<file path="src/rtl/aes_pkg.sv">
// Shared types and sizes for the AES byte framer.
// Block geometry and framer state encoding.
package aes_pkg;

    localparam int BLOCK_BYTES = 16;
    localparam int BLOCK_W     = 128;
    localparam int BYTE_W      = 8;

    typedef enum logic [1:0] {
        ST_COLLECT,
        ST_FIRE,
        ST_WAIT,
        ST_DRAIN
    } state_t;

endpackage

</file>
<file path="src/rtl/aes_byte_serializer.sv">
// Turns a 128-bit block into 16 big-endian bytes
// over a valid/ready stream, flagging the last byte.
module aes_byte_serializer
    import aes_pkg::*;
(
    input  logic               clk,
    input  logic               rst_n,
    input  logic               i_load,
    input  logic [BLOCK_W-1:0] i_data,
    output logic [BYTE_W-1:0]  o_byte,
    output logic               o_valid,
    input  logic               i_ready,
    output logic               o_last,
    output logic               o_done
);

    logic [BLOCK_W-1:0] r_data;
    logic [3:0]         r_idx;
    logic               r_valid;
    logic               w_last;

    assign w_last  = (r_idx == 4'(BLOCK_BYTES - 1));
    assign o_valid = r_valid;
    assign o_last  = r_valid & w_last;
    assign o_done  = r_valid & i_ready & w_last;
    assign o_byte  = r_data[(BLOCK_W - 1) - BYTE_W * int'(r_idx) -: BYTE_W];

    // Hold the block; step the byte index on each accepted byte.
    always_ff @(posedge clk or negedge rst_n) begin
        if (!rst_n) begin
            r_data  <= '0;
            r_idx   <= '0;
            r_valid <= 1'b0;
        end else if (i_load) begin
            r_data  <= i_data;
            r_idx   <= '0;
            r_valid <= 1'b1;
        end else if (r_valid && i_ready) begin
            if (w_last) begin
                r_idx   <= '0;
                r_valid <= 1'b0;
            end else begin
                r_idx <= r_idx + 4'd1;
            end
        end
    end

endmodule

</file>
<file path="src/rtl/aes_byte_framer.sv">
// Byte-stream framer around a 128-bit AES decryptor:
// collects key/ciphertext blocks, fires, waits, drains plaintext.
module aes_byte_framer
    import aes_pkg::*;
#(
    parameter int TIMEOUT_CYCLES = 2048
) (
    input  logic               clk,
    input  logic               rst_n,
    input  logic [BYTE_W-1:0]  in_byte,
    input  logic               in_valid,
    input  logic               in_is_key,
    output logic               in_ready,
    output logic               aes_start,
    output logic [BLOCK_W-1:0] aes_key,
    output logic [BLOCK_W-1:0] aes_ciphertext,
    input  logic               aes_valid,
    input  logic [BLOCK_W-1:0] aes_plaintext,
    output logic [BYTE_W-1:0]  out_byte,
    output logic               out_valid,
    input  logic               out_ready,
    output logic               out_last,
    output logic               busy,
    output logic               err_nokey,
    output logic               err_timeout
);

    localparam int CNT_W = $clog2(TIMEOUT_CYCLES + 1);

    state_t             r_state;
    state_t             w_next;
    logic [3:0]         r_idx;
    logic               r_is_key;
    logic               r_key_loaded;
    logic [BLOCK_W-1:0] r_buf;
    logic [CNT_W-1:0]   r_cnt;
    logic               r_nokey;
    logic               r_tmo;

    logic               w_acc;
    logic               w_switch;
    logic [3:0]         w_pos;
    logic               w_type;
    logic               w_full;
    logic [BLOCK_W-1:0] w_blk;
    logic               w_load;
    logic               w_tmo;
    logic               w_done;

    assign in_ready    = rst_n & (r_state == ST_COLLECT);
    assign busy        = (r_state != ST_COLLECT);
    assign aes_start   = (r_state == ST_FIRE);
    assign err_nokey   = r_nokey;
    assign err_timeout = r_tmo;

    // A type change mid-block restarts the block at index 0.
    assign w_acc    = in_valid & in_ready;
    assign w_switch = (r_idx != 4'd0) && (in_is_key != r_is_key);
    assign w_pos    = w_switch ? 4'd0 : r_idx;
    assign w_type   = (w_pos == 4'd0) ? in_is_key : r_is_key;
    assign w_full   = (w_pos == 4'(BLOCK_BYTES - 1));

    // Block buffer with the incoming byte merged in, big-endian.
    always_comb begin
        w_blk = r_buf;
        w_blk[(BLOCK_W - 1) - BYTE_W * int'(w_pos) -: BYTE_W] = in_byte;
    end

    // State register.
    always_ff @(posedge clk or negedge rst_n) begin
        if (!rst_n) r_state <= ST_COLLECT;
        else        r_state <= w_next;
    end

    // Next-state and serializer load/timeout strobes.
    always_comb begin
        w_next = r_state;
        w_load = 1'b0;
        w_tmo  = 1'b0;
        unique case (r_state)
            ST_COLLECT: begin
                if (w_acc && w_full && !w_type && r_key_loaded)
                    w_next = ST_FIRE;
            end
            ST_FIRE: w_next = ST_WAIT;
            ST_WAIT: begin
                if (aes_valid) begin
                    w_load = 1'b1;
                    w_next = ST_DRAIN;
                end else if (r_cnt == CNT_W'(TIMEOUT_CYCLES - 1)) begin
                    w_tmo  = 1'b1;
                    w_next = ST_COLLECT;
                end
            end
            ST_DRAIN: begin
                if (w_done) w_next = ST_COLLECT;
            end
            default: w_next = ST_COLLECT;
        endcase
    end

    // Byte collection, key/ciphertext registers, error pulses.
    always_ff @(posedge clk or negedge rst_n) begin
        if (!rst_n) begin
            r_idx          <= '0;
            r_is_key       <= 1'b0;
            r_key_loaded   <= 1'b0;
            r_buf          <= '0;
            aes_key        <= '0;
            aes_ciphertext <= '0;
            r_nokey        <= 1'b0;
            r_tmo          <= 1'b0;
        end else begin
            r_nokey <= 1'b0;
            r_tmo   <= w_tmo;
            if (w_acc) begin
                r_buf    <= w_blk;
                r_is_key <= w_type;
                r_idx    <= w_full ? 4'd0 : w_pos + 4'd1;
                if (w_full) begin
                    if (w_type) begin
                        aes_key      <= w_blk;
                        r_key_loaded <= 1'b1;
                    end else if (r_key_loaded) begin
                        aes_ciphertext <= w_blk;
                    end else begin
                        r_nokey <= 1'b1;
                    end
                end
            end
        end
    end

    // Wait-cycle counter, live only in WAIT.
    always_ff @(posedge clk or negedge rst_n) begin
        if (!rst_n)                r_cnt <= '0;
        else if (r_state == ST_WAIT) r_cnt <= r_cnt + CNT_W'(1);
        else                       r_cnt <= '0;
    end

    aes_byte_serializer u_ser (
        .clk     (clk),
        .rst_n   (rst_n),
        .i_load  (w_load),
        .i_data  (aes_plaintext),
        .o_byte  (out_byte),
        .o_valid (out_valid),
        .i_ready (out_ready),
        .o_last  (out_last),
        .o_done  (w_done)
    );

endmodule

</file>
<file path="config.mk">
export PLATFORM = ihp-sg13g2
export DESIGN_NAME = aes_byte_framer
export DESIGN_NICKNAME = d
export VERILOG_FILES = /design/src/rtl/aes_pkg.sv /design/src/rtl/aes_byte_serializer.sv /design/src/rtl/aes_byte_framer.sv
export SDC_FILE = /design/constraint.sdc
export NUM_CORES = 1
export LEC_CHECK = 0
export ABC_CLOCK_PERIOD_IN_PS = 3210
export BUFFER_PORTS_ARGS = -buffer_cell sg13g2_buf_2
export CORE_MARGIN = 22
export CORE_UTILIZATION = 40
export CTS_CLUSTER_SIZE = 7
export DETAILED_ROUTE_END_ITERATION = 10
export PLACE_DENSITY = 0.58
export SLEW_MARGIN = 0
export SYNTH_ARGS = -nofsm -noshare
export SYNTH_HDL_FRONTEND = slang
export SYNTH_SLANG_ARGS = --single-unit
</file>
<file path="constraint.sdc">
create_clock -name clk -period 3.21 [get_ports clk]
set_input_delay 0.642 -clock clk [delete_from_list [all_inputs] [get_ports clk]]
set_output_delay 0.642 -clock clk [all_outputs]
set_load 0.01 [all_outputs]
</file>
Word level (Yosys, flattened, before mapping)
Index checks and enable logic that the tools add are counted.
{"block": "classes", "n_eq_ne": 10, "n_reduce_logical": 16, "bitwise_logic": 6, "n_mul": 0, "div_mod_pow": 0, "muxes": 25, "add_sub_neg": 6, "shifts": 3, "magnitude_cmp": 0}
{"operator": "$shift A8 B33 Y135 const A", "n": 1}
{"operator": "$shiftx A135 B32 Y8", "n": 1}
{"operator": "$shiftx A8 B33 Y135", "n": 1}
{"operator": "$bwmux W128", "n": 1}
{"operator": "$neg A8 Y33", "n": 1}
{"operator": "$mux W4", "n": 5}
{"operator": "$sub A7 B7 Y8 const A", "n": 2}
{"operator": "$mux W1", "n": 13}
{"operator": "$add A12 B1 Y12 const B", "n": 1}
{"operator": "$eq A12 B11 Y1 const B", "n": 1}
{"operator": "$mux W12", "n": 1}
{"operator": "$add A4 B1 Y4 const B", "n": 2}
{"operator": "$eq A4 B4 Y1 const B", "n": 2}
{"operator": "$mux W2", "n": 4}
{"operator": "$pmux W2 S4", "n": 1}
{"operator": "$reduce_and A3 Y1", "n": 2}
{"operator": "$reduce_bool A2 Y1", "n": 3}
{"operator": "$and A1 B1 Y1", "n": 5}
{"operator": "$logic_and A1 B1 Y1", "n": 5}
{"operator": "$eq A2 B2 Y1 const B", "n": 2}
{"operator": "$logic_not A4 Y1", "n": 1}
{"operator": "$ne A2 B1 Y1 const B", "n": 2}
{"operator": "$reduce_and A4 Y1", "n": 1}
{"operator": "$reduce_bool A4 Y1", "n": 1}
{"operator": "other kinds (7)", "n": 7}
{"block": "totals", "output_inout_bits": 271, "n_memories": 0, "ramBits": 0, "ff_bits": 539, "latchBits": 0, "input_bits": 142, "mem_bits_ro": 0, "word_cells": 79}

Logic depth before layout (Yosys ltp)
Gate-level depths: netlist (run 1).
{"block": "logic_depth", "word_depth": 10, "depth_mapped": 9, "ltp_nobuf": 4}

Cells and area by module
Synthesis (run 1) repeated with hierarchy kept, for this count alone.
{"block": "unflattened", "cells_unflattened": 1527, "hier_area_um2": 42534.9}
{"module": "aes_byte_framer", "area_per_inst_um2": 31383.7, "seq_area_each_um2": 19497.5, "instances": 1, "cells_each": 1141}
{"module": "aes_byte_serializer", "area_per_inst_um2": 11151.2, "seq_area_each_um2": 6515.5, "instances": 1, "cells_each": 386}

Worst setup path before layout (run 1)
Ideal clock, no wire load.
{"block": "synth_path", "path_type": "input-to-reg", "from": "in in_is_key", "to": "reg aes_ciphertext[100]", "n_path_buf": 4, "t_required_ps": 3088, "setup_ps": 122, "stages": 8, "t_arrival_ps": 1595, "setup_slack_ps": 1493, "cell_sequence": "buf_8 -> xor2_1 -> nor3_2 -> and4_1 -> buf_8 -> buf_8 -> buf_8 -> mux2_1"}
{"block": "synth_via", "elab_chain_len": 7, "word_cells_on_any_way": 13, "classes_between": "add/sub (2); eq/ne (2); shift (2); mux (3); bitwise (1); reduce/logical (3)"}
{"item": "start: declaration", "line": "aes_byte_framer.sv:12", "rtl": "input logic in_is_key,"}
{"item": "$ne A1 B1 Y1", "line": "aes_byte_framer.sv:58", "rtl": "assign w_switch = (r_idx != 4'd0) && (in_is_key != r_is_key);"}
{"item": "$logic_and A1 B1 Y1", "line": "aes_byte_framer.sv:58"}
{"item": "$mux W4", "line": "aes_byte_framer.sv:59", "rtl": "assign w_pos = w_switch ? 4'd0 : r_idx;"}
{"item": "$sub A7 B7 Y8 / $logic_not A4 Y1 (equally long branches)", "line": "aes_byte_framer.sv:66, aes_byte_framer.sv:60"}
{"item": "$neg A8 Y33 / $mux W1 (equally long branches)", "line": "aes_byte_framer.sv:66, aes_byte_framer.sv:60"}
{"item": "$shiftx A8 B33 Y135, or another cell as far along", "line": "aes_byte_framer.sv:66", "rtl": "w_blk[(BLOCK_W - 1) - BYTE_W * int'(w_pos) -: BYTE_W] = in_byte;"}
{"item": "$bwmux W128 / $reduce_and A4 Y1 (equally long branches)"}
{"item": "end signal: assignment", "line": "aes_byte_framer.sv:125", "rtl": "aes_ciphertext <= w_blk;"}
{"item": "end: declaration", "line": "aes_byte_framer.sv:16", "rtl": "output logic [BLOCK_W-1:0] aes_ciphertext,"}
Parallel ways exist; a longest one is shown, timed or not.
A chain may end at the register's enable or synchronous reset.

Worst setup path in the final report (run 1)
{"block": "layout_path", "from": "reg u_ser.r_idx[0]", "to": "out out_byte[3]"}
{"block": "layout_via", "elab_chain_len": 2}
{"item": "start: declaration", "line": "aes_byte_serializer.sv:18", "rtl": "logic [3:0] r_idx;"}
{"item": "start signal: assignment", "line": "aes_byte_serializer.sv:43", "rtl": "r_idx <= r_idx + 4'd1;"}
{"item": "$sub A7 B7 Y8", "line": "aes_byte_serializer.sv:26", "rtl": "assign o_byte = r_data[(BLOCK_W - 1) - BYTE_W * int'(r_idx) -: BYTE_W];"}
{"item": "$shiftx A135 B32 Y8", "line": "aes_byte_serializer.sv:26"}
{"item": "end: declaration", "line": "aes_byte_framer.sv:19", "rtl": "output logic [BYTE_W-1:0] out_byte,"}
Every way passes these cells.

==> results_dict.tcl, run 1 <==
set metrics [dict create \
    outcome "finished, violations left" \
    violations "fanout limit" \
    antenna_found_initial 0 \
    synth_comb_area_leader "multiplexers" \
    start_util_pct 40.6 \
    worstMarginPinSlew_ns 0.541 \
    crit_cells 7 \
    crit_buf_inv 3 \
    grt_max_degree 17 \
    insertion_delay_ns 0.38 \
    path_max_fanout 7 \
    cp.arrival_ns 1.82 \
    drt-initial-drc-count 556 \
    postCtsSetupBuffers 0 \
    nNetsFinal 2270 \
    fin_cells 2131 \
    yosysWarnings 1 \
    pwr-share-seq_pct 54.8 \
    syn2layout_area_growth_pct 18.4 \
    p_sw_mw 3.29 \
    vdd_drop_max_mv 7.88 \
    post_cts_resized 0 \
    synth-seq-cells 531 \
    max_slew_margin_pct 78.4 \
    syn-num-nets 1682 \
    die_w_microns 370 \
    synthMuxAreaShare_pct 29.6 \
    cts_tree "built" \
    ioPinCount 413 \
    finalCritPeriodShare_pct 76.8 \
    drive_gt1_share_pct 24.5 \
    setup.worst_path.end_class "primary output" \
    final_cell_area_sq_um 50300 \
    synthSimpleGateAreaFrac_pct 2.92 \
    worstSetupPathType "register to primary output" \
    slew_viol_final 0 \
    ctsLongestPathBuffers 3 \
    cp_cell_sequence "buf_1 > buf_1 > mux2_1 > or2_1 > o21ai_1 > o21ai_1 > buf_2" \
    via_count 13800 \
    viasPerCell 6.46 \
    r2r_cells 8 \
    synthXorXnorAreaFrac_pct 0.581 \
    slowest_stage "dfrbpq_1" \
    placed_area_sq_um 45900 \
    rsz0062_at_grt "false" \
    critPathMaxStageDelay_ns 0.38 \
    synthFlopType "dfrbpq_1" \
    diodes 0 \
    h-tree-depth 4 \
    pwr_density_cell_nw_per_um2 377 \
    grt_overflow 0 \
    drv_fanout 1 \
    setup_tns_ns 0 \
    hold_depth 1 \
    hold_viol 0 \
    numCtsBuffers 93 \
    crit_path_start_kind "register" \
    track_usage_pct 8.59 \
    crit_family "buffers and inverters" \
    yosys.cell_types.count 32 \
    hold_path.class "register to register" \
    synth-seq-area-share_pct 61.3 \
    wl_mm 91.3 \
    clkTransAtPathRegs_ns 0.02 \
    ctsRootBufferMaster "buf_16" \
    syn-cell-area_sq_um 42400 \
    synth-compound-area-share_pct 0.760 \
    grt_first_pass_wirelength_mm 131 \
    std_cell_rows 85 \
    grt_pass1_vias 15700 \
    dieArea_sq_um 137000 \
    dp_hpwl_mm 72.0 \
    drv_cap 0 \
    final_util_pct 48.1 \
    syn_inst 1540 \
    firstDrtPassIters 4 \
    cts.sinks 531 \
    die_h_microns 370 \
    nFillCells 5588 \
    setup_violations 0 \
    p_int_mw 15.6 \
    core_sq_um 105000 \
    p_comb_share_pct 11.1 \
    gp_congestion 0.609 \
    clock_power_share_pct 34.1 \
    dp_cells 2033 \
    fin_worst_skew_ns 0.0732 \
    final_antenna_net_count 0 \
    syn_area_per_cell_sq_um 27.6 \
    min_period_ns 2.47 \
    tapCellCount 0 \
    p_leak_nw 3800 \
    wire_per_inst_microns 42.8 \
    drc 0 \
    cts_hold_buffers 0 \
    required_ns 2.57 \
    clock.fmax_mhz 405 \
    swShare_pct 17.4 \
    port_buffers 412 \
]
flip-flops by register name, summed over array words and instances (netlist names):
name            count
aes_ciphertext    128
aes_key           128
u_ser.r_data      128
r_buf             120
r_cnt              12
r_idx               4
u_ser.r_idx         4
r_state             2
err_nokey           1
err_timeout         1
r_is_key            1
r_key_loaded        1
u_ser.o_valid       1
power by group through the flow:
stage                     clock (mW)  combinational (mW)  sequential, mW
after detailed placement           0                2.09            10.4
after floorplan                    0                1.48            10.3
after global routing            6.80                2.26            10.4
after global placement             0                2.09            10.4
final                           6.46                2.10            10.4
after CTS                       6.52                2.12            10.4
layout by cell type (no fill, tap or decap):
master / instances
a21o_1: 1
a21oi_1: 9
a221oi_1: 1
a22oi_1: 8
and2_1: 25
and3_1: 2
and4_1: 6
buf_1: 218
buf_16: 97
buf_2: 422
buf_4: 1
dfrbpq_1: 531
inv_1: 9
mux2_1: 638
mux4_1: 26
nand2_1: 19
nand2_2: 1
nand2b_1: 4
nand3_1: 14
nand4_1: 6
nor2_1: 37
nor2_2: 1
nor2b_1: 9
nor3_1: 5
nor3_2: 1
nor4_1: 4
o21ai_1: 14
or2_1: 3
or4_1: 2
xnor2_1: 11
xor2_1: 6
per-layer routing:
metal,routed length [microns],vias to the layer above,GRT usage (%)
Metal1,-,7092,-
Metal2,45900,6594,19.5
Metal3,44900,78,15.2
Metal4,566,0,0
Metal5,0,-,0
path summary, 6_finish.rpt:
| kind | from | end | slack [ns] |
|---|---|---|---|
| setup / recovery | u_ser.r_idx[0] | out_byte[3] | 0.74 |
| hold / removal | aes_ciphertext[1] | aes_ciphertext[1] | 0.31 |
| setup reg to reg | r_state[1] | aes_key[123] | 1.18 |
| hold reg to reg | aes_ciphertext[1] | aes_ciphertext[1] | 0.31 |
| max in group asynchronous | rst_n | u_ser.r_data[102] | 1.16 |
| min in group asynchronous | rst_n | aes_key[42] | 0.72 |
metrics by stage:
stage | worst slack [ns] | hold slack [ns] | power (mW)
3_3_place_gp | 0.795 | 0.306 | 12.5
4_1_cts | 0.658 | 0.316 | 19.0
6_report | 0.744 | 0.312 | 18.9
2_1_floorplan | 1.49 | 0.272 | 11.8
5_1_grt | 0.554 | 0.154 | 19.5
3_5_place_dp | 0.747 | 0.308 | 12.5
cells in the mapped netlist (all sizes together) (9+ instances only):
master,n,share of area [%]
mux2,638,27
and2,25,0.53
nor2b,9,0.19
buf,148,4.7
a21oi,9,0.19
nor2,38,0.66
nand3,14,0.30
nand2,20,0.35
dfrbpq,531,61
xnor2,11,0.38
o21ai,14,0.30
mux4,26,2.3
cell type report:
class                   instances  area, sq um  area share, %
multi-input cells             853        14400           28.6
inverters                       8         43.5         0.0866
clock inverters                 1         5.44         0.0108
flip-flops and latches        531        26000           51.8
repair buffers                641         5430           10.8
clock buffers                  97         4400           8.75
cells by family (layout without fill, tap and decap cells):
kind of cell,after synthesis,in the layout
mux,664,664
flops,531,531
buf+inv,156,747
simple gates,139,139
compound gates,33,33
xor+xnor,17,17
(Power assumes the default switching activity.)
==> run 2, diff against run 1 <==
- ABC_AREA: default -> 1
- ABC_CLOCK_PERIOD_IN_PS: 3210 -> 2300
- clock period: 3.21 -> 2.3 ns (I/O delays scaled with it)
==> run 2 against run 1 <==
  * Largest cell class unchanged
  * Global-route usage up 1.0 points
  * Critical path depth up 2
  * Via count up 34%
  * Cell count up 35%
  * Setup slack worse by 0.55 ns
  * The flow still finishes with violations (fanout limit)
  * Critical endpoint is now out_byte[1]
  * Critical path type unchanged
  * Combinational power rose to 3.3 times the previous value
  * Worst hold slack worse by 0.030 ns
==> results_dict.tcl, run 2 <==
set metrics [dict create \
    outcome "finished, violations left" \
    violations "fanout limit" \
    placed_area_sq_um 46600 \
    path_max_fanout 8 \
    die_w_microns 369 \
    wire_per_inst_microns 35.8 \
    start_util_pct 40.5 \
    wl_mm 103 \
    gp_congestion 0.603 \
    yosysTopAreaCellShare_pct 62.6 \
    slew_viol_final 0 \
    std_cell_rows 85 \
    grt_overflow 0 \
    setup_tns_ns 0 \
    final_common_cell "dfrbpq_1" \
    h-tree-depth 4 \
    die_h_microns 369 \
    cp_cell_sequence "buf_2 > nor2_2 > buf_2 > buf_1 > a221oi_1 > nor2_1 > o21ai_1 > nand2_1 > buf_2" \
    multiInputGateArea_sq_um 13500 \
    nNetsFinal 3010 \
    setup_violations 0 \
    final_antenna_net_count 0 \
    cts_hold_buffers 0 \
    final_util_pct 49.0 \
    finalCritPeriodShare_pct 91.5 \
    synth-seq-area-share_pct 62.6 \
    wl_metal3_mm 48.2 \
    crit_path_frequent_cell "buf_2" \
    core_sq_um 104000 \
    wl_metal2_mm 53.1 \
    hold_depth 1 \
    rsz0062_at_grt "false" \
    hold_viol 0 \
    clock_power_share_pct 27.1 \
    required_ns 1.84 \
    max_slew_margin_pct 80.0 \
    synthFlopType "dfrbpq_1" \
    worstHoldStart "r_cnt[0]" \
    final_cell_mix "dfrbpq_1 (538), buf_2 (434), nor2_1 (308)" \
    clkTransAtPathRegs_ns 0.02 \
    insertion_delay_ns 0.34 \
    viasPerCell 6.42 \
    synthTopCellsByArea "dfrbpq_1 (63%), a21oi_1 (5.8%), mux2_1 (5.7%)" \
    swShare_pct 24.1 \
    hold_path.class "register to register" \
    drive_gt1_share_pct 20.4 \
    crit_path_start_kind "register" \
    min_period_ns 2.10 \
    track_usage_pct 9.60 \
    syn-cell-area_sq_um 42200 \
    vdd_drop_max_mv 10.5 \
    p_comb_share_pct 20.6 \
    cp.arrival_ns 1.64 \
    reg2reg_from "r_state[1]" \
    postCtsSetupBuffers 0 \
    ctsRootBufferMaster "buf_16" \
    slowest_stage "dfrbpq_2" \
    yosys.cell_types.count 30 \
    hold_end "r_cnt[0]" \
    r2r-end "aes_ciphertext[107]" \
    drt-initial-drc-count 865 \
    numCtsBuffers 94 \
    regArea_sq_um 26400 \
    p_sw_mw 8.04 \
    antenna_found_initial 0 \
    drv_fanout 1 \
    p_leak_nw 3680 \
    ctsLongestPathBuffers 3 \
    worstSetupPathType "register to primary output" \
    port_buffers 412 \
    yosys.area.top_type "dfrbpq_1" \
    diodes 0 \
    drc 0 \
    synthTopCellsByCount "dfrbpq_1 (539), nor2_1 (309), a21oi_1 (268)" \
    cts_tree "built" \
    dieArea_sq_um 136000 \
    worstMarginPinSlew_ns 0.501 \
    fin_worst_skew_ns 0.00919 \
    grt_pass1_vias 19300 \
    ioPinCount 413 \
    synth-seq-cells 539 \
    firstDrtPassIters 5 \
    dp_hpwl_mm 81.5 \
    setup.worst_path.end_class "primary output" \
    pwr-share-seq_pct 52.2 \
    nFillCells 5854 \
    tapCellCount 0 \
    regToRegSetupSlack_ns 0.55 \
    r2r_cells 12 \
    pwr_density_cell_nw_per_um2 653 \
    syn2layout_area_growth_pct 20.9 \
    grt_max_degree 17 \
    p_int_mw 25.3 \
    synth.most_common_cell "dfrbpq_1" \
    clock.fmax_mhz 475 \
    syn_area_per_cell_sq_um 19.2 \
    yosysWarnings 1 \
    drv_cap 0 \
    cts.sinks 539 \
    critPathMaxStageDelay_ns 0.24 \
    grt_first_pass_wirelength_mm 150 \
    final_cell_area_sq_um 51000 \
    syn_inst 2196 \
    via_count 18400 \
    metal4_length_mm 1.43 \
    syn-num-nets 2338 \
]
run 2: final cells by class:
type                            instances  share of cell area (%)
Sequential cell                       539                    51.7
Multi-Input combinational cell       1407                    26.4
Timing Repair Buffer                  746                    12.3
Clock buffer                           97                    8.62
Inverter                               80                   0.931
run 2: metal layers:
layer   track usage [%]  part of all wire (%)  up-vias
Metal1                -                     -     9312
Metal2             22.6                    52     8815
Metal3             16.4                    47      283
Metal4                0                   1.4        6
Metal5                0                 0.013        -
run 2: power groups by stage:
| stage | registers, mW | clock network, mW | logic [mW] |
|---|---|---|---|
| 2_1_floorplan | 17.2 | 0 | 4.25 |
| 3_3_place_gp | 17.4 | 0 | 6.75 |
| 3_5_place_dp | 17.5 | 0 | 6.86 |
| 4_1_cts | 17.4 | 9.12 | 6.90 |
| 5_1_grt | 17.6 | 9.46 | 7.58 |
| 6_report | 17.4 | 9.05 | 6.88 |
run 2: worst max-delay path by stage:
stage,start,slack (ns),endpoint
6_report,u_ser.r_idx[0],0.20,out_byte[1]
5_1_grt,u_ser.r_idx[0],0.01,out_byte[5]
4_1_cts,u_ser.r_idx[0],0.04,out_byte[5]
3_5_place_dp,rst_n,0.25,aes_ciphertext[109]
3_3_place_gp,rst_n,0.30,aes_key[40]
2_1_floorplan,in_is_key,0.74,aes_key[38]
run 2: timing repair:
item,CTS,global route
endpoints found under the setup margin,5,8
resized for setup,2,5
pin swaps,0,0
hold endpoints to repair,0,0
run 2: kinds of logic after synthesis:
family                    share of synthesized area, %
AOI/OAI and AO/OA                                 13.0
xor gates and xnor gates                        0.0344
buffers and inverters                             5.53
DFF                                               62.6
muxes                                             5.68
and+or+nand+nor                                   13.2
run 2: critical path: cells and delay by family (launching register included):
kind | cells | cell delay (ns)
flops | 1 | 0.24
compound gates | 2 | 0.25
buf+inv | 4 | 0.55
simple gates | 3 | 0.27
run 2: per-stage QoR:
step	hold WS, ns	cells	worst slack [ns]	total power [mW]
after floorplan	0.259	2196	0.735	21.5
after global placement	0.272	2772	0.301	24.2
after detailed placement	0.278	2772	0.253	24.3
after CTS	0.240	2869	0.0411	33.4
after global routing	0.226	2869	0.0113	34.6
final	0.282	2869	0.195	33.3
==> run 3, diff against run 2 <==
==> constraint.sdc (replaced) <==
create_clock -name clk -period 2.3 [get_ports clk]
set_input_delay 0.115 -clock clk [delete_from_list [all_inputs] [get_ports clk]]
set_output_delay 0.115 -clock clk [all_outputs]
set_load 0.01 [all_outputs]
==> run 3 against run 2 <==
  * The flow still finishes with violations (fanout limit)
  * Register-to-register slack lost 0.18 ns
  * Setup slack better by 0.082 ns
  * Largest cell class unchanged
  * Highest routed layer is now Metal4
  * Sequential power about the same
  * Via count up 3.7%
  * Count of clock-buffer cells in the layout unchanged
  * Clock power about the same
  * Worst hold slack lost 0.18 ns
==> results_dict.tcl, run 3 (same netlist as run 2, synthesis figures left out) <==
set metrics [dict create \
    outcome "finished, violations left" \
    violations "fanout limit" \
    wire_per_inst_microns 35.9 \
    h-tree-depth 4 \
    final_cell_area_sq_um 53100 \
    final_common_cell "dfrbpq_1" \
    die_h_microns 369 \
    cp.arrival_ns 2.22 \
    grt_overflow 0 \
    insertion_delay_ns 0.34 \
    required_ns 2.50 \
    r2r_cells 7 \
    multiInputGateArea_sq_um 13500 \
    final_util_pct 50.9 \
    drive_gt1_share_pct 19.1 \
    tapCellCount 0 \
    regArea_sq_um 26400 \
    slew_viol_final 0 \
    vdd_drop_max_mv 11.5 \
    dieArea_sq_um 136000 \
    clkTransAtPathRegs_ns 0.02 \
    path_max_fanout 8 \
    drc 0 \
    clock.fmax_mhz 494 \
    firstDrtPassIters 5 \
    hold_path.class "input port to register" \
    setup_violations 0 \
    grt_pass1_vias 20100 \
    fin_cells 2993 \
    core_sq_um 104000 \
    grt_first_pass_wirelength_mm 158 \
    diodes 0 \
    grt_max_degree 17 \
    p_leak_nw 3610 \
    die_w_microns 369 \
    drv_fanout 1 \
    ctsRootBufferMaster "buf_16" \
    fin_worst_skew_ns 0.00595 \
    rsz0062_at_grt "false" \
    antenna_found_initial 0 \
    setup_tns_ns 0 \
    reg2reg_from "r_is_key" \
    post-place-ws_ns 0.314 \
    dp_cells 2765 \
    nNetsFinal 3134 \
    syn2layout_area_growth_pct 25.8 \
    ioPinCount 413 \
    min_period_ns 2.02 \
    drt-initial-drc-count 854 \
    setup.worst_path.end_class "register" \
    wl_metal3_mm 48.7 \
    postCtsSetupBuffers 0 \
    final_cell_mix "dfrbpq_1 (539), buf_2 (426), nor2_1 (309)" \
    wl_metal2_mm 56.7 \
    viasPerCell 6.38 \
    track_usage_pct 10.1 \
    std_cell_rows 85 \
    critPathCapture "aes_ciphertext[18]" \
    metal4_length_mm 1.95 \
    timing.final.ws_setup_ns 0.277 \
    via_count 19100 \
    crit_path_start_kind "input port" \
    start_util_pct 40.5 \
    gp_congestion 0.600 \
    ctsLongestPathBuffers 3 \
    pwr_density_cell_nw_per_um2 632 \
    hold_ws_ns 0.105 \
    dp_hpwl_mm 81.9 \
    drv_cap 0 \
    finalCritPeriodShare_pct 88.0 \
    total_power_mw 33.5 \
    wl_mm 107 \
    regToRegSetupSlack_ns 0.37 \
    cts_tree "built" \
    worstMarginPinSlew_ns 0.486 \
    numCtsBuffers 94 \
    nFillCells 5670 \
    crit_path_start "in_is_key" \
    worstSetupPathType "input port to register" \
    cts.sinks 539 \
    port_buffers 412 \
    max_slew_margin_pct 80.6 \
    cts_hold_buffers 131 \
    placed_area_sq_um 46500 \
    final_antenna_net_count 0 \
    hold_viol 0 \
    r2r-end "aes_ciphertext[18]" \
    post_cts_resized 0 \
]
-- run 3: cell types whose count changed in the layout (fill, tap and decap cells not counted), sizes merged --
| cell | change |
|---|---|
| dlygate4sd3 | +131 |
| buf | -7 |
-- run 3: power breakdown --
part / total [mW] / internal (mW) / switching, mW
logic: 7.04 / 2.88 / 4.16
registers: 17.4 / 16.4 / 1.02
clock network: 9.08 / 6.12 / 2.96
total: 33.5 / 25.4 / 8.14
-- run 3: critical path: stages --
cell,delay (ns)
dlygate4sd3_1,0.38
buf_2,0.10
xor2_1,0.15
nand2b_1,0.29
inv_2,0.10
buf_1,0.21
nand3_1,0.43
a22oi_1,0.31
a21oi_1,0.12
-- run 3: worst min path at each step --
stage          startpoint           endpoint  cells past startpoint
3_5_place_dp     r_cnt[0]           r_cnt[0]                      1
5_1_grt          in_valid           r_idx[0]                      3
6_report         in_valid           r_idx[0]                      3
2_1_floorplan       rst_n  aes_ciphertext[0]                      0
3_3_place_gp     r_cnt[0]           r_cnt[0]                      1
4_1_cts          in_valid           r_idx[0]                      3
-- run 3: layer usage --
metal | GRT usage (%) | share of wire [%] | up-vias
Metal2 | 24.7 | 53 | 9222
Metal4 | 0.0898 | 1.8 | 0
Metal3 | 16.4 | 45 | 324
Metal5 | 0 | 0 | -
Metal1 | - | - | 9553
-- run 3: area by class of cell --
class / count / area share (%)
sequential: 539 / 49.7
multi-input combinational: 1407 / 25.4
clock buffer: 97 / 8.29
inverter: 80 / 0.889
timing repair buffer: 870 / 15.7
